==> src/rtl/taylor_series_cos_pkg.sv <==
// Shared definitions for the fixed-point Taylor-series cosine unit.
//   W       : I/O word width (angle_in / cos_out are unsigned Q2.16)
//   FRAC_IO : fractional bits of the I/O words
//   FRAC_C  : fractional bits of coefficients and accumulator
//   ACC_W   : signed width of the accumulator and MAC operands
//   C[0:4]  : Taylor coefficients of cos(x) in x^2, signed Q.24, rounded
package taylor_pkg;

  localparam int unsigned W       = 18;
  localparam int unsigned FRAC_IO = 16;
  localparam int unsigned FRAC_C  = 24;
  localparam int unsigned ACC_W   = 32;
  localparam int unsigned PROD_W  = 2 * ACC_W;
  localparam int signed   ONE_IO  = 65536;

  typedef enum logic [2:0] {
    IDLE,
    SQUARE,
    H1,
    H2,
    H3,
    H4,
    DONE
  } state_t;

  localparam logic signed [ACC_W-1:0] C [0:4] = '{
    32'sd16777216,  //  1
    -32'sd8388608,  // -1/2
    32'sd699051,    //  1/24
    -32'sd23302,    // -1/720
    32'sd416        //  1/40320
  };

endpackage

==> src/rtl/taylor_series_cos_mac.sv <==
// taylor_mac: combinational signed multiply, arithmetic right shift, add.
//   i_a, i_b : signed ACC_W-bit operands
//   i_shift  : arithmetic right-shift amount applied to the full product
//   i_coef   : signed addend
//   o_res    : i_coef + ((i_a * i_b) >>> i_shift), truncated to ACC_W bits
module taylor_mac
  import taylor_pkg::*;
(
  input  logic signed [ACC_W-1:0] i_a,
  input  logic signed [ACC_W-1:0] i_b,
  input  logic        [5:0]       i_shift,
  input  logic signed [ACC_W-1:0] i_coef,
  output logic signed [ACC_W-1:0] o_res
);

  logic signed [PROD_W-1:0] w_a_ext;
  logic signed [PROD_W-1:0] w_b_ext;
  logic signed [PROD_W-1:0] w_prod;
  logic signed [PROD_W-1:0] w_shifted;

  // Explicit sign extension keeps the product exact at full width.
  assign w_a_ext   = $signed({{(PROD_W-ACC_W){i_a[ACC_W-1]}}, i_a});
  assign w_b_ext   = $signed({{(PROD_W-ACC_W){i_b[ACC_W-1]}}, i_b});
  assign w_prod    = w_a_ext * w_b_ext;
  assign w_shifted = w_prod >>> i_shift;
  assign o_res     = $signed(w_shifted[ACC_W-1:0]) + i_coef;

endmodule

==> src/rtl/taylor_series_cos.sv <==
// taylor_series_cos: sequential cos(x) via Horner evaluation on x^2.
//   clock     : rising-edge clock
//   reset     : synchronous, active-high reset
//   start     : request; accepted only in IDLE or in DONE once ready_out is up
//   angle_in  : unsigned Q2.16 angle in radians
//   ready_out : result valid; holds until the next accepted start
//   cos_out   : unsigned Q2.16 cosine, clamped to [0, 1.0]
// Start sampled at edge k gives ready_out/cos_out valid after edge k+6.
module taylor_series_cos
  import taylor_pkg::*;
(
  input  logic         clock,
  input  logic         reset,
  input  logic         start,
  input  logic [W-1:0] angle_in,
  output logic         ready_out,
  output logic [W-1:0] cos_out
);

  state_t r_state;
  state_t w_next;

  logic        [W-1:0]     r_x;
  logic signed [ACC_W-1:0] r_x2;
  logic signed [ACC_W-1:0] r_acc;
  logic                    r_ready;
  logic        [W-1:0]     r_cos;

  logic signed [ACC_W-1:0] w_mac_a;
  logic signed [ACC_W-1:0] w_mac_b;
  logic        [5:0]       w_mac_shift;
  logic signed [ACC_W-1:0] w_mac_coef;
  logic signed [ACC_W-1:0] w_mac_res;
  logic signed [ACC_W-1:0] w_round;
  logic        [W-1:0]     w_clamped;
  logic signed [ACC_W-1:0] w_x_ext;

  localparam logic [5:0] SQ_SHIFT = 6'(2 * FRAC_IO - FRAC_C);
  localparam logic [5:0] HN_SHIFT = 6'(FRAC_C);
  localparam int unsigned RND_SH  = FRAC_C - FRAC_IO;

  assign w_x_ext = $signed({{(ACC_W-W){1'b0}}, r_x});

  taylor_mac u_mac (
    .i_a     (w_mac_a),
    .i_b     (w_mac_b),
    .i_shift (w_mac_shift),
    .i_coef  (w_mac_coef),
    .o_res   (w_mac_res)
  );

  // One MAC serves both the squaring step and the four Horner steps.
  always_comb begin
    w_mac_a     = r_acc;
    w_mac_b     = r_x2;
    w_mac_shift = HN_SHIFT;
    w_mac_coef  = '0;
    case (r_state)
      SQUARE: begin
        w_mac_a     = w_x_ext;
        w_mac_b     = w_x_ext;
        w_mac_shift = SQ_SHIFT;
        w_mac_coef  = '0;
      end
      H1:      w_mac_coef = C[3];
      H2:      w_mac_coef = C[2];
      H3:      w_mac_coef = C[1];
      H4:      w_mac_coef = C[0];
      default: w_mac_coef = '0;
    endcase
  end

  // Round Q.24 accumulator to Q.16, then clamp into [0, 1.0].
  always_comb begin
    w_round   = (r_acc + (ACC_W'(1) <<< (RND_SH - 1))) >>> RND_SH;
    w_clamped = '0;
    if (w_round < 0)
      w_clamped = '0;
    else if (w_round > ONE_IO)
      w_clamped = W'(ONE_IO);
    else
      w_clamped = w_round[W-1:0];
  end

  always_comb begin
    w_next = r_state;
    case (r_state)
      IDLE:    if (start) w_next = SQUARE;
      SQUARE:  w_next = H1;
      H1:      w_next = H2;
      H2:      w_next = H3;
      H3:      w_next = H4;
      H4:      w_next = DONE;
      // First DONE cycle registers the result; starts are taken once it is shown.
      DONE:    if (r_ready && start) w_next = SQUARE;
      default: w_next = IDLE;
    endcase
  end

  always_ff @(posedge clock) begin
    if (reset) begin
      r_state <= IDLE;
      r_x     <= '0;
      r_x2    <= '0;
      r_acc   <= '0;
      r_ready <= 1'b0;
      r_cos   <= '0;
    end else begin
      r_state <= w_next;
      case (r_state)
        IDLE: begin
          if (start) begin
            r_x     <= angle_in;
            r_ready <= 1'b0;
          end
        end
        SQUARE: begin
          r_x2  <= w_mac_res;
          r_acc <= C[4];
        end
        H1, H2, H3, H4: r_acc <= w_mac_res;
        DONE: begin
          if (!r_ready) begin
            r_cos   <= w_clamped;
            r_ready <= 1'b1;
          end else if (start) begin
            r_x     <= angle_in;
            r_ready <= 1'b0;
          end
        end
        default: ;
      endcase
    end
  end

  assign ready_out = r_ready;
  assign cos_out   = r_cos;

endmodule

==> config.mk <==
export PLATFORM = ihp-sg13g2
export DESIGN_NAME = taylor_series_cos
export DESIGN_NICKNAME = d
export VERILOG_FILES = /design/src/rtl/taylor_series_cos_pkg.sv /design/src/rtl/taylor_series_cos_mac.sv /design/src/rtl/taylor_series_cos.sv
export SDC_FILE = /design/constraint.sdc
export NUM_CORES = 2
export LEC_CHECK = 0
export ABC_AREA = 1
export BUFFER_PORTS_ARGS = -buffer_cell sg13g2_buf_2
export CORE_ASPECT_RATIO = 1.4
export CORE_UTILIZATION = 55
export DETAILED_ROUTE_END_ITERATION = 7
export GPL_TIMING_DRIVEN = 1
export PLACE_DENSITY_LB_ADDON = 0.1
export SLEW_MARGIN = 15
export SYNTH_ARGS = -nofsm -noshare
export SYNTH_HDL_FRONTEND = slang
export SYNTH_SLANG_ARGS = --single-unit
==> constraint.sdc <==
create_clock -name clock -period 8.1 [get_ports clock]
set_input_delay 0 -clock clock [delete_from_list [all_inputs] [get_ports clock]]
set_output_delay 0 -clock clock [all_outputs]
set_load 0.1 [all_outputs]
==> metrics <==
Total Wirelength=245000 um; Syn Inst Count=roughly 7600; Filler cells=around 9400; Hold Vio Cnt, Final=0; number of buffers created by CTS=17; Final GP Congestion=~0.64; max_slew headroom=a little under three quarters; DP Wirelength=approximately 220000 um; WHS=between 0.08 and 0.09 ns; routed len/inst=~31 um; Clk Latency, worst-skew pair=about 0.24 ns; post-layout util=55.5%; Worst-Margin Slew=roughly 0.71 ns; PD cells=46.2 mW/mm^2; core region area=about 0.15 mm^2; Pleak=~4300 nW; # port buffers=38; CP startpoint=r_state[0]; sequential share of power=a little under a quarter; Die Y=about 490 um; first-pass GRT wire length=roughly 350000 um; Fmax=0.133 GHz; prevailing post-synth register cell=dfrbpq_1; r2r endpoint=r_x2[31]; most common cell after layout, fill and taps aside=xor2_1; Initial Util=between 50% and 60%; Slew Limit Fails=0; Initial DRC Count=roughly 4400; Psw=1.92 mW; # diodes=0; GRT Total Usage=between 15 and 20%; most used cell, CP=nand2_2; root buffer cell=buf_16; Final #Nets=between 7000 and 8000; Metal3 WL post-DR=80300 um; first drt pass iteration count=7; FF-to-FF setup slack=0.57 ns; num ports=40; DIE WIDTH=361 um; ANT nets after route=0; Comb power frac=~64%; Hold/Removal Path Class=input port to register; area of the multi-input gates=around 0.069 mm^2; final setup margin=0.565 ns; Via density=approximately 6.4; crit path max fanout=8; Int Pwr=about 1.9 mW; row count=120; CTS tree=built; max-fanout violation count=1; status=finished with violations; CP endpoint kind=register; Metal4 WL=approximately 46000 um; Die ar.=~0.18 mm^2; fin crit period=7.53 ns; register area share after synthesis=approximately 6.2%; worst r2r path cells=60; post-synthesis average cell area=~11 um^2; Metal2 wire length=~120000 um; clock sinks=103; vias in the first global route=about 45000; # Taps=0; Critical-path top delay cell=xor2_1; Worst Path Required=between 8 and 9 ns; CP peak stage delay=about 0.29 ns; fin crit share=roughly 93%; dpl ws=about 0.59 ns; failing checks=max-fanout violations; uppermost layer routed=Metal5; H-tree levels=4; Crit Reg-Reg Startpoint=r_state[0]; largest net degree at the start of global routing=17; initial antenna violation count=2; Syn-to-layout area delta=0.169%; Max IR drop VDD=2140 uV; DRC errors left=0; Seq cells post-synth=between 100 and 150; share of layout cells above drive strength 1=under 10%; Clk pwr share=between 10% and 20%; clock slew at reported path FFs=0.03 ns; Netlist cell types=40; Worst Skew=about 0.011 ns; Sw Share=between 50 and 60%; most frequent cells in the layout=xor2_1, nand2_1, nor2_1; CP Capture Point=r_x2[31]; startpoint types=register; via count=approximately 50000; clock buffer depth=2; Cell Area, Synth=~0.08 mm^2; max cap viols=0; yosys warns=1; total gr overflow=0; FF+latch area=between 0.005 and 0.006 mm^2; crit path DAT=7.65 ns; kind of critical path=register to register; Final Setup Violations=0
==> how the worst min path moves through the flow <==
stage	start	endpoint	slack (ns)	cells past startpoint
6_report	start	ready_out	0.09	3
5_1_grt	start	ready_out	0.07	3
4_1_cts	start	ready_out	0.03	3
3_5_place_dp	angle_in[12]	r_x[12]	0.22	3
3_3_place_gp	angle_in[5]	r_x[5]	0.21	3
2_1_floorplan	angle_in[0]	r_x[0]	0.14	2
==> flip-flops by register name, summed over array words and instances, names as in the netlist <==
register	cells
r_state	3
r_acc	32
ready_out	1
r_x2	32
cos_out	17
r_x	18
==> critical path: cells and delay by family (launching register included) <==
family                    cells  cell delay (ns)
AOI/OAI and AO/OA             6             1.24
xor gates and xnor gates     13             2.24
buffers and inverters         8             1.32
DFF                           1             0.19
and+or+nand+nor              33             2.38
==> kinds of logic (layout without fill, tap and decap cells) <==
| group | Yosys count | after routing | synth area share (%) |
|---|---|---|---|
| buffers and inverters | 922 | 974 | 9.55 |
| and+or+nand+nor | 3474 | 3474 | 34.6 |
| other | 2 | 104 | 0.0178 |
| xor gates and xnor gates | 1944 | 1944 | 34.6 |
| AOI/OAI and AO/OA | 1200 | 1200 | 15.1 |
| DFF | 103 | 103 | 6.18 |
==> through the flow <==
step | area, um^2 | power [mW] | TNS, ns | instances
after floorplan | 82300 | 2.57 | 0 | 7747
after global placement | 80500 | 3.19 | 0 | 7747
after detailed placement | 80500 | 3.22 | 0 | 7747
after CTS | 81700 | 3.72 | 0 | 7792
after global routing | 81700 | 3.97 | -0.00909 | 7799
final | 81700 | 3.78 | 0 | 7799
==> cell type report <==
cell class	count	share of cell area, %
multi-input cells	6618	84.1
tie cells	104	0.923
clock buffers	17	0.943
flip-flops and latches	103	6.17
repair buffers	404	4.03
inverters	544	3.75
clock inverters	9	0.0599
==> cell usage after synthesis, types with 8 or more instances <==
master | count | area share [%]
nand3b_1 | 10 | 0.16
buf_16 | 11 | 0.61
nand3_1 | 252 | 2.8
a21oi_2 | 14 | 0.25
o21ai_1 | 212 | 2.4
nor2_1 | 1035 | 9.2
buf_2 | 74 | 0.82
a21oi_1 | 564 | 6.3
nand2b_1 | 205 | 2.3
buf_1 | 173 | 1.5
xnor2_1 | 797 | 14
buf_4 | 56 | 1.0
nand2b_2 | 13 | 0.23
nand2_2 | 214 | 2.9
buf_8 | 62 | 1.8
xor2_1 | 1147 | 20
a22oi_1 | 69 | 0.92
or2_1 | 10 | 0.11
and2_1 | 268 | 3.0
nor3_1 | 30 | 0.33
nand4_1 | 8 | 0.11
a21o_1 | 336 | 5.2
nand2_1 | 1117 | 9.9
inv_2 | 26 | 0.23
nor2_2 | 22 | 0.29
dfrbpq_1 | 103 | 6.2
nor2b_1 | 280 | 3.1
inv_1 | 510 | 3.4
==> power by group through the flow <==
| stage | combinational, mW | sequential (mW) | clock (mW) |
|---|---|---|---|
| global placement | 2.33 | 0.861 | 0 |
| floorplan | 1.78 | 0.791 | 0 |
| finish | 2.42 | 0.853 | 0.502 |
| CTS | 2.37 | 0.854 | 0.496 |
| global route | 2.60 | 0.860 | 0.519 |
| detailed placement | 2.35 | 0.861 | 0 |
==> timing repair <==
| item | in CTS | in global routing |
|---|---|---|
| hold buffers | 19 | 0 |
| resized for setup | 0 | 5 |
| setup buffers | 0 | 7 |
| setup endpoints to repair | 0 | 8 |
| endpoints found under the hold margin | 20 | 0 |
==> metal layers <==
metal   vias up  global-route usage [%]
Metal3     2952                    20.7
Metal2    23000                    45.1
Metal4      101                    7.79
Metal5        -                 0.00767
Metal1    24000                       -
(Power assumes the default switching activity.)
